Note: the PDK is modified. The flow below ran on IHP SG13G2 with a modified .lib file, in which the cells' delays, pin capacitances and power were randomly rescaled. The results are therefore not those of the original IHP SG13G2. The other PDK files (.lef, .gds, wire RC) are unchanged.

`src/rtl/operand_fwd_ctrl_pkg.sv`:
```
// Shared definitions for the operand forwarding controller: mux4 select
// encoding, tag-pipe stage indices and the hard-wired zero register.
package operand_fwd_ctrl_pkg;

    typedef enum logic [1:0] {
        FWD_SEL_RF    = 2'd0,
        FWD_SEL_EXMEM = 2'd1,
        FWD_SEL_MEMWB = 2'd2,
        FWD_SEL_RET   = 2'd3
    } fwd_sel_e;

    localparam int unsigned NUM_STG  = 3;
    localparam int unsigned STG_EX   = 0;
    localparam int unsigned STG_MEM  = 1;
    localparam int unsigned STG_WB   = 2;
    localparam int unsigned REG_ZERO = 0;

endpackage

```
`src/rtl/operand_fwd_ctrl_fwd_match.sv`:
```
// Compares one ID source register against the EX/MEM/WB destination tags and
// returns the youngest-producer mux4 select.
module operand_fwd_ctrl_fwd_match
    import operand_fwd_ctrl_pkg::*;
#(
    parameter int unsigned REG_AW = 5
) (
    input  logic [REG_AW-1:0]               src,
    input  logic [NUM_STG-1:0]              stg_wr,
    input  logic [NUM_STG-1:0][REG_AW-1:0]  stg_addr,
    output fwd_sel_e                        sel_c,
    output logic                            ex_hit_c
);

    logic [NUM_STG-1:0] hit_c;

    always_comb begin
        hit_c = '0;
        for (int i = 0; i < NUM_STG; i++) begin
            hit_c[i] = stg_wr[i] && (stg_addr[i] == src) && (src != REG_AW'(REG_ZERO));
        end
        // Youngest producer wins.
        sel_c = FWD_SEL_RF;
        if (hit_c[STG_EX]) begin
            sel_c = FWD_SEL_EXMEM;
        end else if (hit_c[STG_MEM]) begin
            sel_c = FWD_SEL_MEMWB;
        end else if (hit_c[STG_WB]) begin
            sel_c = FWD_SEL_RET;
        end
        ex_hit_c = hit_c[STG_EX];
    end

endmodule

```
`src/rtl/operand_fwd_ctrl.sv`:
```
// Forwarding/hazard controller ahead of the EX operand mux4s: tag pipe,
// registered operand selects, load-use stall. MDU interlock under OPERAND_FWD_MDU_EN.
module operand_fwd_ctrl
    import operand_fwd_ctrl_pkg::*;
#(
    parameter int unsigned REG_AW  = 5,
    parameter int unsigned MDU_LAT = 32
) (
    input  logic              clk,
    input  logic              rst,
    input  logic              stall_ext,
    input  logic              flush,
    input  logic              id_valid,
    input  logic [REG_AW-1:0] id_rs,
    input  logic [REG_AW-1:0] id_rt,
    input  logic              id_wr_en,
    input  logic [REG_AW-1:0] id_wr_addr,
    input  logic              id_is_load,
    input  logic              id_mdu_start,
    input  logic              id_rd_hilo,
    output logic [1:0]        fwd_sel_a,
    output logic [1:0]        fwd_sel_b,
    output logic              stall_id,
    output logic              mdu_busy
);

    // Per-stage tag: wr = valid & wr_en; only the EX stage needs is_load.
    logic [NUM_STG-1:0]             wr_q, wr_d;
    logic [NUM_STG-1:0][REG_AW-1:0] addr_q, addr_d;
    logic                           ex_ld_q, ex_ld_d;
    fwd_sel_e                       fwd_sel_a_q, fwd_sel_a_d;
    fwd_sel_e                       fwd_sel_b_q, fwd_sel_b_d;

    fwd_sel_e sel_a_c, sel_b_c;
    logic     ex_hit_a_c, ex_hit_b_c;
    logic     load_use_c, hilo_stall_c, issue_c;

    operand_fwd_ctrl_fwd_match #(.REG_AW(REG_AW)) u_match_rs (
        .src      (id_rs),
        .stg_wr   (wr_q),
        .stg_addr (addr_q),
        .sel_c    (sel_a_c),
        .ex_hit_c (ex_hit_a_c)
    );

    operand_fwd_ctrl_fwd_match #(.REG_AW(REG_AW)) u_match_rt (
        .src      (id_rt),
        .stg_wr   (wr_q),
        .stg_addr (addr_q),
        .sel_c    (sel_b_c),
        .ex_hit_c (ex_hit_b_c)
    );

    assign load_use_c = id_valid && ex_ld_q && (ex_hit_a_c || ex_hit_b_c);
    assign stall_id   = !flush && (load_use_c || hilo_stall_c);
    assign issue_c    = id_valid && !stall_id;

    // Tag pipe advance and select capture; flush overrides stall_ext.
    always_comb begin
        wr_d        = wr_q;
        addr_d      = addr_q;
        ex_ld_d     = ex_ld_q;
        fwd_sel_a_d = fwd_sel_a_q;
        fwd_sel_b_d = fwd_sel_b_q;
        if (flush) begin
            wr_d        = '0;
            ex_ld_d     = 1'b0;
            fwd_sel_a_d = FWD_SEL_RF;
            fwd_sel_b_d = FWD_SEL_RF;
        end else if (!stall_ext) begin
            wr_d[STG_WB]    = wr_q[STG_MEM];
            addr_d[STG_WB]  = addr_q[STG_MEM];
            wr_d[STG_MEM]   = wr_q[STG_EX];
            addr_d[STG_MEM] = addr_q[STG_EX];
            wr_d[STG_EX]    = issue_c && id_wr_en;
            addr_d[STG_EX]  = id_wr_addr;
            ex_ld_d         = issue_c && id_is_load;
            fwd_sel_a_d     = issue_c ? sel_a_c : FWD_SEL_RF;
            fwd_sel_b_d     = issue_c ? sel_b_c : FWD_SEL_RF;
        end
    end

    always_ff @(posedge clk or posedge rst) begin
        if (rst) begin
            wr_q        <= '0;
            addr_q      <= '0;
            ex_ld_q     <= 1'b0;
            fwd_sel_a_q <= FWD_SEL_RF;
            fwd_sel_b_q <= FWD_SEL_RF;
        end else begin
            wr_q        <= wr_d;
            addr_q      <= addr_d;
            ex_ld_q     <= ex_ld_d;
            fwd_sel_a_q <= fwd_sel_a_d;
            fwd_sel_b_q <= fwd_sel_b_d;
        end
    end

    assign fwd_sel_a = fwd_sel_a_q;
    assign fwd_sel_b = fwd_sel_b_q;

`ifdef OPERAND_FWD_MDU_EN
    localparam int unsigned CNT_W = $clog2(MDU_LAT + 1);

    logic [CNT_W-1:0] cnt_q, cnt_d;
    logic             mdu_busy_q, mdu_busy_d;

    // A start (re)loads the full latency; a squashed start in a flush cycle does not.
    always_comb begin
        cnt_d = cnt_q;
        if (!stall_ext) begin
            if (id_mdu_start && !stall_id && !flush) begin
                cnt_d = CNT_W'(MDU_LAT);
            end else if (cnt_q != '0) begin
                cnt_d = cnt_q - CNT_W'(1);
            end
        end
        mdu_busy_d = (cnt_d != '0);
    end

    always_ff @(posedge clk or posedge rst) begin
        if (rst) begin
            cnt_q      <= '0;
            mdu_busy_q <= 1'b0;
        end else begin
            cnt_q      <= cnt_d;
            mdu_busy_q <= mdu_busy_d;
        end
    end

    assign hilo_stall_c = id_rd_hilo && mdu_busy_q;
    assign mdu_busy     = mdu_busy_q;
`else
    logic mdu_unused_c;

    assign mdu_unused_c = ^{id_mdu_start, id_rd_hilo, 1'(MDU_LAT)};
    assign hilo_stall_c = 1'b0;
    assign mdu_busy     = 1'b0;
`endif

endmodule

```
`config.mk`:
```
export PLATFORM = ihp-sg13g2
export DESIGN_NAME = operand_fwd_ctrl
export DESIGN_NICKNAME = d
export VERILOG_FILES = /design/src/rtl/operand_fwd_ctrl_pkg.sv /design/src/rtl/operand_fwd_ctrl_fwd_match.sv /design/src/rtl/operand_fwd_ctrl.sv
export SDC_FILE = /design/constraint.sdc
export NUM_CORES = 1
export LEC_CHECK = 0
export BUFFER_PORTS_ARGS = -buffer_cell sg13g2_buf_2
export CORE_MARGIN = 24
export CORE_UTILIZATION = 30
export DETAILED_ROUTE_END_ITERATION = 12
export LIB_FILES = /design/modified/sg13g2_stdcell_typ_1p20V_25C.lib
export PLACE_DENSITY_LB_ADDON = 0.08
export SYNTH_ARGS = -nofsm -noshare
export SYNTH_HDL_FRONTEND = slang
export SYNTH_SLANG_ARGS = --single-unit
```
`constraint.sdc`:
```
create_clock -name clk -period 2.4 [get_ports clk]
set_input_delay 0.48 -clock clk [delete_from_list [all_inputs] [get_ports clk]]
set_output_delay 0.48 -clock clk [all_outputs]
set_load 0.005 [all_outputs]
```
`ihp-sg13g2_excerpts/config.mk`:
```
# Some lines of ihp-sg13g2/config.mk
# A value set with ?= is a default, which the design's own settings replace.
export DONT_USE_CELLS += \
sg13g2_lgcp_1 \
sg13g2_sighold \
sg13g2_slgcp_1 \
sg13g2_dfrbp_2
export CORE_MARGIN ?= 17.5
export PLACE_DENSITY ?= 0.65
export MIN_ROUTING_LAYER    ?= Metal2
export MAX_ROUTING_LAYER    ?= Metal5
```
`ihp-sg13g2_excerpts/tech.lef`:
```
# Some lines of ihp-sg13g2/lef/sg13g2_tech.lef
LAYER Metal1
  TYPE ROUTING ;
  DIRECTION HORIZONTAL ;
  PITCH 0.42 ;
  WIDTH 0.16 ;
END Metal1
LAYER Metal2
  TYPE ROUTING ;
  DIRECTION VERTICAL ;
  PITCH 0.48 ;
  WIDTH 0.20 ;
END Metal2
LAYER Metal3
  TYPE ROUTING ;
  DIRECTION HORIZONTAL ;
  PITCH 0.42 ;
  WIDTH 0.20 ;
END Metal3
LAYER Metal4
  TYPE ROUTING ;
  DIRECTION VERTICAL ;
  PITCH 0.48 ;
  WIDTH 0.20 ;
END Metal4
LAYER Metal5
  TYPE ROUTING ;
  DIRECTION HORIZONTAL ;
  PITCH 0.42 ;
  WIDTH 0.20 ;
END Metal5
# Some lines of ihp-sg13g2/lef/sg13g2_stdcell.lef
SITE CoreSite
  CLASS CORE ;
  SIZE 0.48 BY 3.78 ;
END CoreSite
```
`ihp-sg13g2_excerpts/setRC.tcl`:
```
# Some lines of ihp-sg13g2/setRC.tcl
# Resistance in kohm and capacitance in pF, per um of wire. Final timing uses extracted values instead.
set_layer_rc -layer Metal2 -resistance 2.53519E-03 -capacitance 1.69121E-04
set_layer_rc -layer Metal3 -resistance 1.54329E-03 -capacitance 1.82832E-04
set_layer_rc -layer Metal4 -resistance 6.31424E-04 -capacitance 1.66454E-04
set_layer_rc -layer Metal5 -resistance 6.84051E-04 -capacitance 8.57431E-05
set_wire_rc -signal -resistance 2.07259E-03 -capacitance 1.73072E-04
set_wire_rc -clock -resistance 2.48603E-03 -capacitance 1.44812E-04
```
`ihp-sg13g2_excerpts/modified/cells.lib`:
```
/* Modified .lib (not the original IHP SG13G2 values) */
/* Excerpt of the modified library that the flow read. Cells: for some kinds of gate, the type with
   the most instances after synthesis (run 1). Some cells of the worst setup path after layout (run
   1) are included. Some of that path's arcs have their delay table, with only the index points near
   the path's slews and loads. Of an arc's conditions, only those that set its delay on the path are
   kept. Further tables are examples, with their first few index points only. Everything else is
   left out. */
/* /design/modified/sg13g2_stdcell_typ_1p20V_25C.lib (modified) */
library (sg13g2_stdcell_typ_1p20V_25C) {
  delay_model : table_lookup;
  capacitive_load_unit (1,pf);
  leakage_power_unit : "1pW";
  time_unit : "1ns";
  voltage_unit : "1V";
  input_threshold_pct_fall : 50;
  input_threshold_pct_rise : 50;
  nom_voltage : 1.2;
  output_threshold_pct_fall : 50;
  output_threshold_pct_rise : 50;
  slew_lower_threshold_pct_fall : 20;
  slew_lower_threshold_pct_rise : 20;
  slew_upper_threshold_pct_fall : 80;
  slew_upper_threshold_pct_rise : 80;
  power_lut_template (POWER_7x7ds1) {
    variable_1 : input_transition_time;
    variable_2 : total_output_net_capacitance;
  }
  lu_table_template (TIMING_DELAY_7x7ds1) {
    variable_1 : input_net_transition;
    variable_2 : total_output_net_capacitance;
  }
  power_lut_template (passive_POWER_7x1ds1) {
    variable_1 : input_transition_time;
  }
  cell (sg13g2_a22oi_1) {
    area : 10.8486;
    cell_leakage_power : 209.686;
    pin (Y) {
      direction : "output";
      function : "!((A1*A2)+(B1*B2))";
      max_capacitance : 0.3;
      timing () {
        related_pin : "A1";
        timing_sense : negative_unate;
        timing_type : combinational;
        when : "(A2 * B1)";
        cell_fall (TIMING_DELAY_7x7ds1) {
          index_1 ("0.174, 0.3294");
          index_2 ("0.001, 0.0234, 0.039");
          values ( \
            "0.113831, 0.25856, 0.338622", \
            "0.147694, 0.329004, 0.421981" \
          );
        }
      }
    }
    pin (A1) {
      direction : "input";
      capacitance : 0.00235874;
      rise_capacitance : 0.00234123;
      fall_capacitance : 0.00237625;
    }
    pin (A2) {
      direction : "input";
      capacitance : 0.00235272;
      rise_capacitance : 0.00239177;
      fall_capacitance : 0.00231369;
    }
    pin (B1) {
      direction : "input";
      capacitance : 0.00230878;
      rise_capacitance : 0.00241304;
      fall_capacitance : 0.00220453;
    }
    pin (B2) {
      direction : "input";
      capacitance : 0.0022917;
      rise_capacitance : 0.00233988;
      fall_capacitance : 0.00224352;
    }
  }
  cell (sg13g2_and4_1) {
    area : 14.5152;
    cell_leakage_power : 130.642;
    pin (X) {
      direction : "output";
      function : "(A*B*C*D)";
      max_capacitance : 0.3;
      timing () {
        related_pin : "A";
        timing_sense : positive_unate;
        timing_type : combinational;
        cell_rise (TIMING_DELAY_7x7ds1) {
          index_1 ("0.0186, 0.0966, 0.174");
          index_2 ("0.001, 0.0234, 0.039");
          values ( \
            "0.0989912, 0.171086, 0.21073", \
            "0.125158, 0.197849, 0.237423", \
            "0.14653, 0.220019, 0.259856" \
          );
        }
      }
    }
    pin (A) {
      direction : "input";
      capacitance : 0.00161144;
      rise_capacitance : 0.00160235;
      fall_capacitance : 0.00162054;
    }
    pin (B) {
      direction : "input";
      capacitance : 0.00169714;
      rise_capacitance : 0.00172058;
      fall_capacitance : 0.00167369;
    }
    pin (C) {
      direction : "input";
      capacitance : 0.00169401;
      rise_capacitance : 0.00172378;
      fall_capacitance : 0.00166424;
    }
    pin (D) {
      direction : "input";
      capacitance : 0.00169942;
      rise_capacitance : 0.00173561;
      fall_capacitance : 0.00166323;
    }
  }
  cell (sg13g2_buf_1) {
    area : 7.2576;
    cell_leakage_power : 102.595;
    pin (X) {
      direction : "output";
      function : "A";
      max_capacitance : 0.3;
    }
    pin (A) {
      direction : "input";
      capacitance : 0.00187861;
      rise_capacitance : 0.00190297;
      fall_capacitance : 0.00185426;
    }
  }
  cell (sg13g2_buf_2) {
    area : 9.072;
    pin (X) {
      direction : "output";
      function : "A";
      max_capacitance : 0.6;
      timing () {
        related_pin : "A";
        timing_sense : positive_unate;
        timing_type : combinational;
        cell_rise (TIMING_DELAY_7x7ds1) {
          index_1 ("0.174, 0.3294, 0.6408");
          index_2 ("0.001, 0.0468, 0.078");
          values ( \
            "0.115378, 0.18662, 0.229529", \
            "0.149736, 0.225123, 0.267332", \
            "0.196918, 0.281994, 0.323761" \
          );
        }
        cell_fall (TIMING_DELAY_7x7ds1) {
          index_1 ("0.0186, 0.0966");
          index_2 ("0.001, 0.0468, 0.078");
          values ( \
            "0.0598267, 0.120117, 0.154552", \
            "0.0953821, 0.156946, 0.191465" \
          );
        }
      }
    }
    pin (A) {
      direction : "input";
      capacitance : 0.00217399;
      rise_capacitance : 0.00221029;
      fall_capacitance : 0.00213768;
    }
  }
  cell (sg13g2_dfrbpq_1) {
    area : 48.9888;
    cell_leakage_power : 663.671;
    pin (Q) {
      direction : "output";
      function : "IQ";
      max_capacitance : 0.3;
      timing () {
        related_pin : "CLK";
        timing_sense : non_unate;
        timing_type : rising_edge;
        cell_rise (TIMING_DELAY_7x7ds1) {
          index_1 ("0.0186, 0.0966, 0.174");
          index_2 ("0.001, 0.0234, 0.039");
          values ( \
            "0.121923, 0.172814, 0.2066", \
            "0.151229, 0.202568, 0.236445", \
            "0.171251, 0.222495, 0.256363" \
          );
        }
      }
    }
    pin (CLK) {
      direction : "input";
      capacitance : 0.00227114;
      rise_capacitance : 0.00243487;
      fall_capacitance : 0.00208012;
      internal_power () {
        rise_power (passive_POWER_7x1ds1) {
          index_1 ("0.0186, 0.0966");
          values ( \
            "0.0104945, 0.0101275" \
          );
        }
      }
    }
    pin (D) {
      direction : "input";
      capacitance : 0.00116409;
      rise_capacitance : 0.00115581;
      fall_capacitance : 0.00117237;
    }
    pin (RESET_B) {
      direction : "input";
      capacitance : 0.00417106;
      rise_capacitance : 0.0041792;
      fall_capacitance : 0.00416427;
    }
    ff (IQ,IQN) {
      clear : "RESET_B'";
      clocked_on : "CLK";
      next_state : "D";
    }
  }
  cell (sg13g2_inv_1) {
    area : 5.4432;
    cell_leakage_power : 66.7834;
    pin (Y) {
      direction : "output";
      function : "!(A)";
      max_capacitance : 0.3;
      timing () {
        related_pin : "A";
        timing_sense : negative_unate;
        timing_type : combinational;
        cell_rise (TIMING_DELAY_7x7ds1) {
          index_1 ("0.0186, 0.0966");
          index_2 ("0.001, 0.0234, 0.039");
          values ( \
            "0.0289962, 0.119705, 0.180673", \
            "0.0561651, 0.179604, 0.243002" \
          );
        }
      }
    }
    pin (A) {
      direction : "input";
      capacitance : 0.0025807;
      rise_capacitance : 0.00262728;
      fall_capacitance : 0.00253414;
    }
  }
  cell (sg13g2_mux2_1) {
    area : 18.144;
    cell_leakage_power : 189.681;
    pin (X) {
      direction : "output";
      function : "(!S*A0)+(S*A1)";
      max_capacitance : 0.3;
      timing () {
        related_pin : "A0";
        timing_sense : positive_unate;
        timing_type : combinational;
        cell_rise (TIMING_DELAY_7x7ds1) {
          index_1 ("0.0186, 0.0966, 0.174");
          index_2 ("0.001, 0.0234");
          values ( \
            "0.0754296, 0.142855", \
            "0.109336, 0.177079", \
            "0.13241, 0.201005" \
          );
        }
      }
      internal_power () {
        related_pin : "S";
        rise_power (POWER_7x7ds1) {
          index_1 ("0.0186, 0.0966");
          index_2 ("0.001, 0.0234, 0.039");
          values ( \
            "0.0105291, 0.0109705, 0.0110024", \
            "0.0104231, 0.0108422, 0.01091" \
          );
        }
      }
    }
    pin (A0) {
      direction : "input";
      capacitance : 0.00189077;
      rise_capacitance : 0.00191965;
      fall_capacitance : 0.00186189;
    }
    pin (A1) {
      direction : "input";
      capacitance : 0.00196153;
      rise_capacitance : 0.00199029;
      fall_capacitance : 0.00193278;
    }
    pin (S) {
      direction : "input";
      capacitance : 0.00343421;
      rise_capacitance : 0.00346568;
      fall_capacitance : 0.00340274;
    }
  }
  cell (sg13g2_nand2_1) {
    area : 7.2576;
    cell_leakage_power : 77.9958;
    pin (Y) {
      direction : "output";
      function : "!(A*B)";
      max_capacitance : 0.3;
      timing () {
        related_pin : "A";
        timing_sense : negative_unate;
        timing_type : combinational;
        cell_rise (TIMING_DELAY_7x7ds1) {
          index_1 ("0.0186, 0.0966, 0.174");
          index_2 ("0.001, 0.0234");
          values ( \
            "0.0318052, 0.121604", \
            "0.0611878, 0.181318", \
            "0.075851, 0.228631" \
          );
        }
      }
    }
    pin (A) {
      direction : "input";
      capacitance : 0.00196243;
      rise_capacitance : 0.0019908;
      fall_capacitance : 0.00193407;
    }
    pin (B) {
      direction : "input";
      capacitance : 0.00202512;
      rise_capacitance : 0.0021053;
      fall_capacitance : 0.00194494;
    }
  }
  cell (sg13g2_nor4_1) {
    area : 10.8864;
    cell_leakage_power : 151.638;
    pin (Y) {
      direction : "output";
      function : "!(A+B+C+D)";
      max_capacitance : 0.3;
      timing () {
        related_pin : "D";
        timing_sense : negative_unate;
        timing_type : combinational;
        cell_rise (TIMING_DELAY_7x7ds1) {
          index_1 ("0.0966, 0.174, 0.3294");
          index_2 ("0.001, 0.0234");
          values ( \
            "0.133079, 0.508962", \
            "0.159484, 0.546634", \
            "0.197698, 0.626798" \
          );
        }
      }
    }
    pin (A) {
      direction : "input";
      capacitance : 0.00212059;
      rise_capacitance : 0.0020962;
      fall_capacitance : 0.00214497;
    }
    pin (B) {
      direction : "input";
      capacitance : 0.00213213;
      rise_capacitance : 0.00212565;
      fall_capacitance : 0.00213861;
    }
    pin (C) {
      direction : "input";
      capacitance : 0.00211035;
      rise_capacitance : 0.00212018;
      fall_capacitance : 0.00210052;
    }
    pin (D) {
      direction : "input";
      capacitance : 0.00201114;
      rise_capacitance : 0.00207637;
      fall_capacitance : 0.00194592;
    }
  }
  cell (sg13g2_nor4_2) {
    area : 21.7728;
    pin (Y) {
      direction : "output";
      function : "!(A+B+C+D)";
      max_capacitance : 0.6;
      timing () {
        related_pin : "A";
        timing_sense : negative_unate;
        timing_type : combinational;
        cell_rise (TIMING_DELAY_7x7ds1) {
          index_1 ("0.0186, 0.0966");
          index_2 ("0.001, 0.0468");
          values ( \
            "0.154574, 0.536698", \
            "0.189957, 0.572847" \
          );
        }
      }
    }
    pin (A) {
      direction : "input";
      capacitance : 0.0040888;
      rise_capacitance : 0.00404157;
      fall_capacitance : 0.00413603;
    }
    pin (B) {
      direction : "input";
      capacitance : 0.00405918;
      rise_capacitance : 0.00404687;
      fall_capacitance : 0.00407149;
    }
    pin (C) {
      direction : "input";
      capacitance : 0.00402716;
      rise_capacitance : 0.00404711;
      fall_capacitance : 0.00400722;
    }
    pin (D) {
      direction : "input";
      capacitance : 0.00392912;
      rise_capacitance : 0.00406026;
      fall_capacitance : 0.00379797;
    }
  }
  cell (sg13g2_o21ai_1) {
    area : 9.072;
    cell_leakage_power : 131.706;
    pin (Y) {
      direction : "output";
      function : "!((A1+A2)*B1)";
      max_capacitance : 0.3;
      timing () {
        related_pin : "A1";
        timing_sense : negative_unate;
        timing_type : combinational;
        cell_rise (TIMING_DELAY_7x7ds1) {
          index_1 ("0.0186, 0.0966, 0.174");
          index_2 ("0.001, 0.0234");
          values ( \
            "0.078873, 0.26388", \
            "0.112511, 0.302118", \
            "0.134383, 0.334843" \
          );
        }
      }
    }
    pin (A1) {
      direction : "input";
      capacitance : 0.0032704;
      rise_capacitance : 0.00336025;
      fall_capacitance : 0.00318055;
    }
    pin (A2) {
      direction : "input";
      capacitance : 0.00324038;
      rise_capacitance : 0.00342171;
      fall_capacitance : 0.00305905;
    }
    pin (B1) {
      direction : "input";
      capacitance : 0.00311334;
      rise_capacitance : 0.00320063;
      fall_capacitance : 0.00302605;
    }
  }
  cell (sg13g2_or2_2) {
    area : 10.8864;
    cell_leakage_power : 136.176;
    pin (X) {
      direction : "output";
      function : "(A+B)";
      max_capacitance : 0.6;
      timing () {
        related_pin : "A";
        timing_sense : positive_unate;
        timing_type : combinational;
        cell_rise (TIMING_DELAY_7x7ds1) {
          index_1 ("0.0186, 0.0966");
          index_2 ("0.001, 0.0468, 0.078");
          values ( \
            "0.0665774, 0.138187, 0.181841", \
            "0.108122, 0.1805, 0.224137" \
          );
        }
      }
    }
    pin (A) {
      direction : "input";
      capacitance : 0.00194031;
      rise_capacitance : 0.00193105;
      fall_capacitance : 0.00194958;
    }
    pin (B) {
      direction : "input";
      capacitance : 0.00180407;
      rise_capacitance : 0.00184546;
      fall_capacitance : 0.00176266;
    }
  }
  cell (sg13g2_tielo) {
    area : 7.2576;
    cell_leakage_power : 51.4847;
    pin (L_LO) {
      direction : "output";
      function : "0";
    }
  }
  cell (sg13g2_xor2_1) {
    area : 14.5152;
    cell_leakage_power : 171.88;
    pin (X) {
      direction : "output";
      function : "(A^B)";
      max_capacitance : 0.3;
      timing () {
        related_pin : "B";
        timing_sense : positive_unate;
        timing_type : combinational;
        when : "!A";
        cell_fall (TIMING_DELAY_7x7ds1) {
          index_1 ("0.0186, 0.0966, 0.174");
          index_2 ("0.001, 0.0234");
          values ( \
            "0.0882513, 0.154645", \
            "0.122274, 0.190242", \
            "0.145442, 0.21512" \
          );
        }
      }
      internal_power () {
        related_pin : "B";
        rise_power (POWER_7x7ds1) {
          index_1 ("0.0186, 0.0966");
          index_2 ("0.001, 0.0234");
          values ( \
            "0.00705047, 0.00663504", \
            "0.00635904, 0.00630396" \
          );
        }
      }
    }
    pin (A) {
      direction : "input";
      capacitance : 0.00568782;
      rise_capacitance : 0.00575551;
      fall_capacitance : 0.00562011;
    }
    pin (B) {
      direction : "input";
      capacitance : 0.00508425;
      rise_capacitance : 0.0051646;
      fall_capacitance : 0.00500391;
    }
  }
}
```
(results with the modified .lib)
Word-level counts from Yosys, hierarchy flattened
Index checks and enable logic that the tools add are counted.
{"block": "op_classes", "eq_ne": 7, "n_mux": 16, "bitwise_logic": 2, "n_reduce_logical": 24}
{"cell": "equality test 5 bit", "count": 6}
{"cell": "two-way mux 2 bit", "count": 12}
{"cell": "logical AND 1 bit", "count": 18}
{"cell": "nonzero test 5 bit", "count": 2}
{"cell": "two-way mux 3 bit", "count": 2}
{"cell": "zero test 1 bit", "count": 2}
{"cell": "two-way mux 1 bit", "count": 2}
{"cell": "!= test 2 x 1 -> 1 bit (second input constant)", "count": 1}
{"cell": "inverter 1 bit", "count": 2}
{"cell": "AND reduction 2 bit", "count": 1}
{"cell": "logical OR 1 bit", "count": 1}
{"block": "word_totals", "regBits": 23, "inputBits": 24, "output_inout_bits": 6, "word_cells": 56}

Longest topological paths before layout
Gate-level depths: netlist (run 1).
{"block": "depth", "ltp_word": 11, "mapped_depth": 5}

Modules after synthesis
A second synthesis (run 1) with hierarchy kept.
{"block": "hier_totals", "hier_cells": 127, "hier_area_um2": 2400.5}
{"mod": "operand_fwd_ctrl", "n_inst": 1, "cells_each": 73, "area_each_um2": 1671.1, "seq_area_each_um2": 1126.7}
{"mod": "operand_fwd_ctrl_fwd_match", "n_inst": 2, "cells_each": 27, "area_each_um2": 364.7, "seq_area_each_um2": 0.0}

Worst setup path after synthesis (run 1)
Ideal clock, no wire load.
{"block": "synth_path", "kind": "input-to-output", "from": "input port id_rt[3]", "to": "output port stall_id", "arrival_time_ns": 1.126, "required_ns": 1.920, "setup_slack_ns": 0.794, "stages": 4, "cell_sequence": "xor2_1 nor4_2 a22oi_1 nor4_1"}
{"block": "synth_between", "elab_chain_cells": 6, "elab_cells_between_ends": 7, "cone_classes": "eq/ne (1); reduce/logical (6)"}
{"element": "start, declared", "line_no": "operand_fwd_ctrl.sv:15", "text": "input logic [REG_AW-1:0] id_rt,"}
{"element": "equality test 5 bit", "line_no": "operand_fwd_ctrl_fwd_match.sv:20", "text": "hit_c[i] = stg_wr[i] && (stg_addr[i] == src) && (src != REG_AW'(REG_ZERO));"}
{"element": "logical AND 1 bit", "line_no": "operand_fwd_ctrl_fwd_match.sv:20"}
{"element": "logical AND 1 bit (*)", "line_no": "operand_fwd_ctrl_fwd_match.sv:20"}
{"element": "logical OR 1 bit (*)", "line_no": "operand_fwd_ctrl.sv:54", "text": "assign load_use_c = id_valid && ex_ld_q && (ex_hit_a_c || ex_hit_b_c);"}
{"element": "logical AND 1 bit (*)", "line_no": "operand_fwd_ctrl.sv:54"}
{"element": "logical AND 1 bit (*)", "line_no": "operand_fwd_ctrl.sv:55", "text": "assign stall_id = !flush && (load_use_c || hilo_stall_c);"}
{"element": "end, declared", "line_no": "operand_fwd_ctrl.sv:23", "text": "output logic stall_id,"}
Mark *: on every way between the ends. The rest lies on a longest branch, timed or not.

Worst setup path in the final report (run 1)
Same ends and word-level chain as after synthesis.

Cells and area after synthesis (run 1), for the excerpt's cell types
{"lib_cell": "xor2_1", "count": 24, "area_um2": 348.4}
{"lib_cell": "dfrbpq_1", "count": 23, "area_um2": 1126.7}
{"lib_cell": "nand2_1", "count": 14, "area_um2": 101.6}
{"lib_cell": "mux2_1", "count": 13, "area_um2": 235.9}
{"lib_cell": "o21ai_1", "count": 9, "area_um2": 81.6}
{"lib_cell": "inv_1", "count": 8, "area_um2": 43.5}
{"lib_cell": "nor4_1", "count": 6, "area_um2": 65.3}
{"lib_cell": "and4_1", "count": 4, "area_um2": 58.1}
{"lib_cell": "nor4_2", "count": 3, "area_um2": 65.3}
{"lib_cell": "a22oi_1", "count": 3, "area_um2": 32.5}
{"lib_cell": "buf_1", "count": 2, "area_um2": 14.5}
{"lib_cell": "or2_2", "count": 1, "area_um2": 10.9}
{"lib_cell": "tielo", "count": 1, "area_um2": 7.3}
{"lib_cell": "other types (10)", "count": 18, "area_um2": 219.5}
{"lib_cell": "total", "count": 129, "area_um2": 2411.2}

Slew, load and delay along the final worst setup path (run 1)
Loads are pin plus wire capacitance. Wire resistance can move a delay away from a plain table lookup.
{"block": "layout_path_start", "kind": "input-to-output", "port_arrival_ns": 0.4800}
{"lib_cell": "buf_2", "pins": "A to X", "edges": "fall to fall", "input_wire_delay_ns": 0.0000, "in_slew_ns": 0.0001, "load_pF": 0.0269, "cell_delay_ns": 0.0850, "out_arrival_ns": 0.5650}
{"lib_cell": "xor2_1", "pins": "B to X", "edges": "fall to fall", "input_wire_delay_ns": 0.0006, "in_slew_ns": 0.0514, "load_pF": 0.0079, "cell_delay_ns": 0.1233, "out_arrival_ns": 0.6889}
{"lib_cell": "nor4_2", "pins": "A to Y", "edges": "fall to rise", "input_wire_delay_ns": 0.0001, "in_slew_ns": 0.0762, "load_pF": 0.0127, "cell_delay_ns": 0.2781, "out_arrival_ns": 0.9670}
{"lib_cell": "a22oi_1", "pins": "A1 to Y", "edges": "rise to fall", "input_wire_delay_ns": 0.0002, "in_slew_ns": 0.2273, "load_pF": 0.0078, "cell_delay_ns": 0.1734, "out_arrival_ns": 1.1407}
{"lib_cell": "nor4_1", "pins": "D to Y", "edges": "fall to rise", "input_wire_delay_ns": 0.0001, "in_slew_ns": 0.1252, "load_pF": 0.0039, "cell_delay_ns": 0.1920, "out_arrival_ns": 1.3328}
{"lib_cell": "buf_2", "pins": "A to X", "edges": "rise to rise", "input_wire_delay_ns": 0.0000, "in_slew_ns": 0.1898, "load_pF": 0.0088, "cell_delay_ns": 0.1311, "out_arrival_ns": 1.4639}
{"block": "layout_capture", "arrival_time_ns": 1.4640, "required_ns": 1.9200, "setup_slack_ns": 0.4560}

(results with the modified .lib)
==> impl_metrics.py, run 1 <==
metrics = {
    "worst_setup_path": {
        "r2r_setup_slack_ns": 1.02,
        "critPathKind": "input pin to output port",
        "crit_family": "simple AND/OR/NAND/NOR gates",
        "worstSetupStartpointType": "input pin",
        "critical-path-slowest-cell": "nor4_2",
        "crit_fanout": 4,
        "cp-end-kind": "output port",
        "crit_arrival_ns": 1.46,
        "required_ns": 1.92,
        "timing.rr.start": "addr_q[3]",
        "path_cells": "buf_2 > xor2_1 > nor4_2 > a22oi_1 > nor4_1 > buf_2",
        "crit_start": "id_rt[3]",
        "crit_path_frequent_cell": "buf_2",
        "worstPathBufferInverterCount": 2,
        "max_stage_delay_ns": 0.28,
    },
    "cells_and_area": {
        "multiInputGateArea_mm2": 0.00122,
        "regArea_mm2": 0.00113,
        "diodes": 0,
        "stdcell_area_mm2": 0.00275,
        "area_delta_synth_final_pct": 13.9,
        "final_common_cell": "buf_2",
        "nNetsFinal": 189,
        "layout.cells.non_filler": 164,
        "fill_cells": 534,
        "layout_common_cells": "buf_2, xor2_1, dfrbpq_1, nand2_1, mux2_1",
        "drive_gt1_share_pct": 22.6,
    },
    "timing": {
        "setup_slack_ns": 0.456,
        "period_share_pct": 81.0,
        "max_freq_mhz": 514,
        "hold_viol_final": 0,
        "drv_fanout": 0,
        "fin_skew_ns": 0.00458,
        "rsz0062_at_grt": "no",
        "period_needed_ns": 1.94,
        "finalSetupViolCount": 0,
        "fin_setup_tns_ns": 0,
        "relSlewSlack_pct": 85.1,
        "slew_viol_final": 0,
        "hold_ws_ns": 0.253,
        "worstMarginPinSlew_ns": 0.375,
    },
    "routing": {
        "drt_wl_total_um": 4740,
        "wl_metal3_um": 2110,
        "wl_metal4_um": 138,
        "dr.pass1.iters": 4,
        "ant_nets": 0,
        "drc_errors": 0,
        "top_layer": "Metal4",
        "vias": 1023,
        "drt_iter0_drc": 74,
        "vias_per_cell": 6.24,
        "wire_per_inst_um": 28.9,
        "metal2_length_um": 2490,
    },
    "place": {
        "place_congestion": 0.475,
        "dp_hpwl_um": 3930,
        "dp_slack_ns": 0.462,
        "place_inst": 158,
        "placed_cell_area_mm2": 0.00267,
        "portBuffers": 26,
    },
    "pwr": {
        "switching_share_pct": 18.3,
        "p_clk_share_pct": 18.8,
        "combPwrFrac_pct": 16.4,
        "intPower_uw": 764,
        "powerDensity_mw_per_mm2": 341,
        "power_leakage_nw": 289,
        "seqPwrFrac_pct": 64.8,
        "p_sw_uw": 171,
        "vdd_ir_drop_max_mv": 6.57,
    },
    "global_routing": {
        "grt_antenna_before_repair": 0,
        "grt_pass1_vias": 1143,
        "overflow": 0,
        "grt_usage_pct": 3.61,
        "grt_max_degree": 9,
        "grt_pass1_wl_um": 7430,
    },
    "synth": {
        "synth_seq_cells": 23,
        "synth_top_area_share_pct": 46.7,
        "synthTopCellsByArea": "dfrbpq_1, xor2_1, mux2_1, nand2_1, o21ai_1",
        "syn_area_per_cell_um2": 18.7,
        "synth_cell_types": 23,
        "syn-num-nets": 153,
        "synth_top_cell_by_area": "dfrbpq_1",
        "yosysSeqAreaShare_pct": 46.7,
        "synthCells": 129,
        "synthesis.area_mm2": 0.00241,
        "yosysWarnings": 1,
    },
    "clock_tree": {
        "clock_sinks": 23,
        "cts_root_buffer": "buf_4",
        "ctsHoldBuffers": 0,
        "clk_pin_slew_ns": 0.04,
        "clk_latency_ns": 0.18,
        "cts_setup_buffers": 0,
        "cts_tree": "built",
        "clockBufferDepth": 2,
        "cts_resized": 0,
        "cts_buffers": 5,
        "htree_levels": 2,
    },
    "floorplan": {
        "num_io_pins": 30,
        "tap_cells": 0,
        "dieArea_mm2": 0.0189,
        "die_h_um": 138,
        "start_util_pct": 31.1,
        "die_x_um": 138,
        "core_area_mm2": 0.00776,
        "num_rows": 23,
    },
    "outcome": {
        "status": "finished clean",
    },
    "flow_run": {
        "drv_cap": 0,
    },
    "hold_path": {
        "hold_class": "flip-flop to flip-flop",
        "min_from": "fwd_sel_b[1]",
    },
}
[synth_stat cells]
cell type and instances:
xor2_1 24, dfrbpq_1 23, nand2_1 14, mux2_1 13, o21ai_1 9, inv_1 8
nor4_1 6, and4_1 4, xnor2_1 4, a22oi_1 3, nor4_2 3, a21oi_1 2
a221oi_1 2, buf_1 2, mux2_2 2, nand2b_1 2, nand4_1 2, nor2_1 1
nor2b_1 1, nor3_1 1, or2_1 1, or2_2 1, tielo 1
[final timing paths]
path / to / cells past startpoint
worst max-delay path: stall_id / 6
worst min-delay path: fwd_sel_b[1] / 2
worst max register to register: fwd_sel_a[0] / 5
worst min register to register: fwd_sel_b[1] / 2
max in group asynchronous: addr_q[10] / 4
min in group asynchronous: addr_q[11] / 2
[layer usage]
metal / GRT usage [%] / vias to the layer above
Metal2: 8.80 / 461
Metal5: 0 / -
Metal3: 5.88 / 22
Metal1: - / 540
Metal4: 0.120 / 0
[logic make-up after synthesis]
group,Yosys count,share of synthesized area (%)
XOR/XNOR,28,16.9
AO/OA/AOI/OAI,16,6.69
buffers and inverters,10,2.41
multiplexers,15,11.4
AND/OR/NAND/NOR,36,15.6
other,1,0.301
flip-flops,23,46.7
[area by class of cell]
cell class	instances	share of cell area (%)
Multi-Input combinational cell	95	44.4
Sequential cell	23	41.0
Timing Repair Buffer	31	9.91
Clock buffer	5	2.64
Inverter	8	1.59
Tie cell	1	0.264
Clock inverter	1	0.198
[power groups by stage]
stage | Sequential [mW] | Combinational [mW] | Clock (mW)
after detailed placement | 0.612 | 0.153 | 0
after global placement | 0.611 | 0.155 | 0
final | 0.606 | 0.153 | 0.176
after floorplan | 0.599 | 0.113 | 0
after global routing | 0.613 | 0.170 | 0.193
after CTS | 0.607 | 0.154 | 0.179
[metrics by stage]
step                      power [mW]  utilization (%)
after CTS                      0.941             35.4
after global routing           0.976             35.4
after floorplan                0.712                -
final                          0.936             35.4
after global placement         0.766             34.4
after detailed placement       0.765             34.4
[worst reg2reg max path, delay by kind of cell (launching register included)]
| family | cells | stage delay (ns) |
|---|---|---|
| AO/OA/AOI/OAI | 3 | 0.68 |
| AND/OR/NAND/NOR | 1 | 0.28 |
| flip-flops | 1 | 0.18 |
| XOR/XNOR | 1 | 0.14 |
[flip-flops by register name, summed over array words and instances (netlist names)]
register,cells
addr_q,15
fwd_sel_b,2
fwd_sel_a,2
ex_ld_q,1
wr_q,3
No activity file was read; power rests on OpenSTA's default activity.
==> inputs of run 2 (changes only) <==
clock period = 1.75 ns   (was 2.4 ns; I/O delays follow)
(results with the modified .lib)
==> run 2 against run 1 <==
  * Design area is 1.5% higher
  * Total power rose by 37%
  * Clock skew fell by 0.0010 ns
  * First-iteration DRC count up 14%
  * Wire length up 0.38%
  * Critical endpoint unchanged
==> impl_metrics.py, run 2 (synthesized netlist as in run 1, its figures left out) <==
metrics = {
    "routing": {
        "vias_per_cell": 6.36,
        "drt_wl_total_um": 4760,
        "dr.pass1.iters": 4,
        "drt_iter0_drc": 84,
        "vias": 1069,
        "ant_nets": 0,
        "drc_errors": 0,
        "wire_per_inst_um": 28.3,
    },
    "timing": {
        "finalSetupViolCount": 0,
        "relSlewSlack_pct": 89.1,
        "worstMarginPinSlew_ns": 0.272,
        "period_share_pct": 94.2,
        "slew_viol_final": 0,
        "period_needed_ns": 1.65,
        "hold_viol_final": 0,
        "drv_fanout": 0,
        "fin_setup_tns_ns": 0,
        "fin_skew_ns": 0.00356,
        "rsz0062_at_grt": "no",
        "max_freq_mhz": 607,
        "setup_slack_ns": 0.102,
    },
    "global_routing": {
        "grt_antenna_before_repair": 0,
        "grt_pass1_wl_um": 7600,
        "grt_pass1_vias": 1154,
        "grt_max_degree": 9,
        "grt_usage_pct": 3.62,
        "overflow": 0,
    },
    "worst_setup_path": {
        "critPathKind": "input pin to output port",
        "cp-end-kind": "output port",
        "required_ns": 1.40,
        "r2r_setup_slack_ns": 0.39,
        "critical-path-slowest-cell": "nor4_2",
        "worstSetupStartpointType": "input pin",
        "crit_start": "id_rt[3]",
        "crit_family": "simple AND/OR/NAND/NOR gates",
        "path_cells": "buf_2 > xor2_1 > nor4_2 > a22oi_1 > nor4_2 > buf_2",
        "worstPathBufferInverterCount": 2,
        "timing.rr.start": "addr_q[3]",
        "crit_arrival_ns": 1.30,
        "crit_fanout": 4,
        "max_stage_delay_ns": 0.29,
    },
    "clock_tree": {
        "cts_tree": "built",
        "cts_buffers": 5,
        "clk_pin_slew_ns": 0.04,
        "clk_latency_ns": 0.18,
        "clockBufferDepth": 2,
        "cts_root_buffer": "buf_4",
        "ctsHoldBuffers": 0,
        "htree_levels": 2,
        "clock_sinks": 23,
    },
    "pwr": {
        "intPower_mw": 1.05,
        "powerDensity_mw_per_mm2": 461,
        "seqPwrFrac_pct": 64.8,
        "power_leakage_nw": 292,
        "combPwrFrac_pct": 16.6,
        "vdd_ir_drop_max_mv": 4.88,
        "p_sw_uw": 236,
        "switching_share_pct": 18.3,
        "p_clk_share_pct": 18.6,
    },
    "place": {
        "place_congestion": 0.475,
        "dp_slack_ns": 0.0456,
        "dp_hpwl_um": 3910,
        "portBuffers": 26,
        "place_inst": 161,
        "placed_cell_area_mm2": 0.00269,
    },
    "cells_and_area": {
        "layout.cells.non_filler": 168,
        "reg_top3": "addr_q x15, wr_q x3",
        "top_register": "addr_q",
        "stdcell_area_mm2": 0.00279,
        "drive_gt1_share_pct": 22.6,
        "nNetsFinal": 193,
        "largest_register_ffs": 15,
        "final_common_cell": "buf_2",
        "fill_cells": 514,
        "layout_common_cells": "buf_2, xor2_1, dfrbpq_1, nand2_1, mux2_1",
        "diodes": 0,
        "area_delta_synth_final_pct": 15.6,
    },
    "floorplan": {
        "start_util_pct": 31.1,
        "die_x_um": 138,
        "dieArea_mm2": 0.0189,
        "tap_cells": 0,
        "num_io_pins": 30,
        "core_area_mm2": 0.00776,
        "die_h_um": 138,
        "num_rows": 23,
    },
    "flow_run": {
        "drv_cap": 0,
    },
    "hold_path": {
        "min_from": "fwd_sel_b[1]",
        "hold_class": "flip-flop to flip-flop",
    },
    "outcome": {
        "status": "finished clean",
    },
}
-- run 2: changes by cell type in the layout (fill, tap and decap cells not counted) --
cell / change
buf_1: +4
nor4_1: -1
nor4_2: +1
-- run 2: worst min-delay path, cell delays in order (launching register included) --
cell	delay (ns)
dfrbpq_1	0.14
nand2_1	0.04
o21ai_1	0.05
-- run 2: final timing paths --
check | endpoint | cells after the start
setup / recovery | stall_id | 6
hold / removal | fwd_sel_b[1] | 2
setup reg to reg | fwd_sel_b[0] | 7
hold reg to reg | fwd_sel_b[1] | 2
max in group asynchronous | addr_q[10] | 3
min in group asynchronous | addr_q[6] | 2
-- run 2: timing repair --
item,in CTS,in global routing
hold endpoints to repair,0,0
setup buffers,0,1
gates resized for setup,0,1
setup endpoints to repair,0,1
-- run 2: metal layers --
metal   up-vias  GRT usage (%)  wire length [µm]
Metal3       19           5.95              2170
Metal4        0              0               133
Metal2      503           8.87              2460
Metal5        -              0                 0
Metal1      547              -                 -
-- run 2: power by group through the flow --
stage | sequential [mW] | clock [mW] | combinational (mW)
floorplan | 0.822 | 0 | 0.155
global placement | 0.839 | 0 | 0.213
detailed placement | 0.841 | 0 | 0.212
CTS | 0.835 | 0.244 | 0.213
global route | 0.843 | 0.268 | 0.239
finish | 0.832 | 0.239 | 0.214
-- run 2: final cells by class --
class	instances	area, µm²	area share, %
clock buffers	5	72.6	2.60
clock inverters	1	5.44	0.195
repair buffers	35	301	10.8
multi-input cells	95	1230	44.1
tie cells	1	7.26	0.260
inverters	8	43.5	1.56
flip-flops and latches	23	1130	40.4
-- run 2: stage by stage --
stage / hold slack [ns] / power, mW / util, %
floorplan: 0.234 / 0.976 / -
global placement: 0.246 / 1.05 / 34.7
detailed placement: 0.246 / 1.05 / 34.7
CTS: 0.255 / 1.29 / 35.7
global route: 0.267 / 1.35 / 35.9
finish: 0.254 / 1.29 / 35.9
==> inputs of run 3 (changes only) <==
ABC_AREA = 1   (was not set)
(results with the modified .lib)
==> run 3 against run 2 <==
  * Count of clock-buffer cells in the layout did not move
  * Fmax rose by 8.8%
  * Combinational power fell by 14%
  * Sequential share of layout area fell by 4.2 points
  * Final cell count rose by 40%
  * Critical path depth rose by 3
  * Utilization barely moved
  * Flip-flop and latch count did not move
==> impl_metrics.py, run 3 <==
metrics = {
    "outcome": {
        "status": "finished clean",
    },
    "cells_and_area": {
        "reg_top3": "addr_q x15, wr_q x3",
        "largest_register_ffs": 15,
        "fill_cells": 611,
        "drive_gt1_share_pct": 28.0,
        "layout_common_cells": "nand2_1, buf_2, dfrbpq_1, xnor2_1, nand2_2",
        "diodes": 0,
        "final_common_cell": "nand2_1",
        "area_delta_synth_final_pct": 12.7,
        "nNetsFinal": 261,
        "top_register": "addr_q",
    },
    "clock_tree": {
        "htree_levels": 2,
        "clock_sinks": 23,
        "clk_latency_ns": 0.18,
        "ctsHoldBuffers": 0,
        "cts_buffers": 5,
        "cts_tree": "built",
        "clk_pin_slew_ns": 0.04,
        "cts_root_buffer": "buf_4",
        "clockBufferDepth": 2,
        "cts_setup_buffers": 0,
        "cts_resized": 0,
    },
    "worst_setup_path": {
        "crit_arrival_ns": 1.16,
        "crit_fanout": 5,
        "path_cells": "buf_2 > inv_2 > nand2_2 > nand3_1 > nor2_2 > nand2_2 > nand2_2 > and4_1 > buf_2",
        "max_stage_delay_ns": 0.14,
        "r2r_end": "fwd_sel_b[1]",
        "rr_worst_depth": 9,
        "critical-path-slowest-cell": "nand3_1",
        "critPathKind": "input pin to output port",
        "crit_start": "id_rt[2]",
        "cp-end-kind": "output port",
        "timing.rr.start": "addr_q[2]",
        "crit_path_frequent_cell": "nand2_2",
        "worstSetupStartpointType": "input pin",
        "required_ns": 1.40,
        "r2r_setup_slack_ns": 0.68,
    },
    "global_routing": {
        "overflow": 0,
        "grt_usage_pct": 3.81,
        "grt_pass1_vias": 1364,
        "grt_pass1_wl_um": 8460,
        "grt_antenna_before_repair": 0,
        "grt_max_degree": 9,
    },
    "synth": {
        "synth_top_cell_by_area": "dfrbpq_1",
        "yosysWarnings": 1,
        "synth_compound_area_share_pct": 8.42,
        "synth_cell_types": 20,
        "synth-main-ff-cell": "dfrbpq_1",
        "synthCells": 199,
        "synthesis.area_mm2": 0.00276,
        "syn_area_per_cell_um2": 13.9,
        "synth_comb_area_leader": "simple AND/OR/NAND/NOR gates",
        "syn-num-nets": 223,
        "synth_mux_area_share_pct": 1.32,
        "synthSimpleGateAreaFrac_pct": 32.6,
        "yosysSeqAreaShare_pct": 40.9,
        "synth_seq_cells": 23,
        "synth_xor_area_share_pct": 10.5,
        "synth.most_common_cell": "nand2_1",
        "synth_top_area_share_pct": 40.9,
        "synthTopCellsByArea": "dfrbpq_1, nand2_1, xnor2_1, nand2_2, a21oi_1",
        "synth_commonest_cells": "nand2_1, dfrbpq_1, xnor2_1, nand2_2, inv_1",
    },
    "timing": {
        "fin_setup_tns_ns": 0,
        "rsz0062_at_grt": "no",
        "worstMarginPinSlew_ns": 0.467,
        "period_share_pct": 86.6,
        "max_freq_mhz": 660,
        "setup_slack_ns": 0.235,
        "slew_viol_final": 0,
        "fin_skew_ns": 0.00461,
        "finalSetupViolCount": 0,
        "relSlewSlack_pct": 81.4,
        "drv_fanout": 0,
        "hold_viol_final": 0,
        "period_needed_ns": 1.51,
    },
    "routing": {
        "vias": 1222,
        "vias_per_cell": 5.18,
        "dr.pass1.iters": 4,
        "drc_errors": 0,
        "drt_iter0_drc": 57,
        "drt_wl_total_um": 5400,
        "ant_nets": 0,
        "wire_per_inst_um": 22.9,
    },
    "floorplan": {
        "dieArea_mm2": 0.0207,
        "tap_cells": 0,
        "core_area_mm2": 0.00867,
        "num_io_pins": 30,
        "start_util_pct": 31.8,
        "die_h_um": 144,
        "die_x_um": 144,
        "num_rows": 24,
    },
    "hold_path": {
        "hold_depth": 2,
        "worstHoldEndpoint": "wr_q[2]",
        "hold_class": "flip-flop to flip-flop",
        "min_from": "wr_q[1]",
    },
    "pwr": {
        "power_leakage_nw": 323,
        "powerDensity_mw_per_mm2": 386,
        "vdd_ir_drop_max_mv": 3.05,
        "p_total_mw": 1.20,
    },
    "place": {
        "dp_hpwl_um": 4480,
        "place_congestion": 0.448,
        "dp_slack_ns": 0.222,
        "portBuffers": 26,
    },
    "flow_run": {
        "drv_cap": 0,
    },
}
==> run 3: worst max path at each step <==
| stage | slack [ns] | to |
|---|---|---|
| 5_1_grt | 0.15 | stall_id |
| 6_report | 0.24 | stall_id |
| 3_5_place_dp | 0.22 | stall_id |
| 3_3_place_gp | 0.22 | stall_id |
| 2_1_floorplan | 0.53 | stall_id |
| 4_1_cts | 0.22 | stall_id |
==> run 3: metal layers <==
metal / part of all wire (%) / wire length, µm / global-route usage (%)
Metal2: 54 / 2940 / 9.27
Metal3: 44 / 2390 / 6.31
Metal4: 1.4 / 73 / 0
Metal5: 0 / 0 / 0
==> run 3: final cells by class <==
cell class | count | area (µm²) | area share (%)
multi-input combinational | 150 | 1460 | 46.9
sequential | 23 | 1130 | 36.3
timing repair buffer | 35 | 301 | 9.69
inverter | 21 | 138 | 4.44
clock buffer | 5 | 72.6 | 2.34
tie | 1 | 7.26 | 0.234
clock inverter | 1 | 5.44 | 0.175
==> run 3: through the flow <==
stage          hold slack, ns  utilization (%)  instance area [µm²]  cells
6_report                0.276             35.9                 3110    236
5_1_grt                 0.304             35.9                 3110    236
4_1_cts                 0.279             35.9                 3110    236
3_5_place_dp            0.274             35.0                 3030    230
3_3_place_gp            0.269             35.0                 3030    230
2_1_floorplan           0.241                -                 2760    199
==> run 3: critical path, delay by kind of cell <==
kind	cells	cell delay, ns
buffers and inverters	3	0.22
and+or+nand+nor	6	0.58
==> run 3: logic make-up (layout without fill, tap and decap cells) <==
family,after synthesis,in the layout
flip-flops,23,23
buffers and inverters,25,62
XOR/XNOR,20,20
multiplexers,2,2
AO/OA/AOI/OAI,25,25
other,1,1
AND/OR/NAND/NOR,103,103
==> run 3: report_power, final <==
part / total [mW] / internal, mW / switching [mW]
combinational: 0.183 / 0.0994 / 0.0833
sequential: 0.776 / 0.739 / 0.0367
clock: 0.242 / 0.138 / 0.104
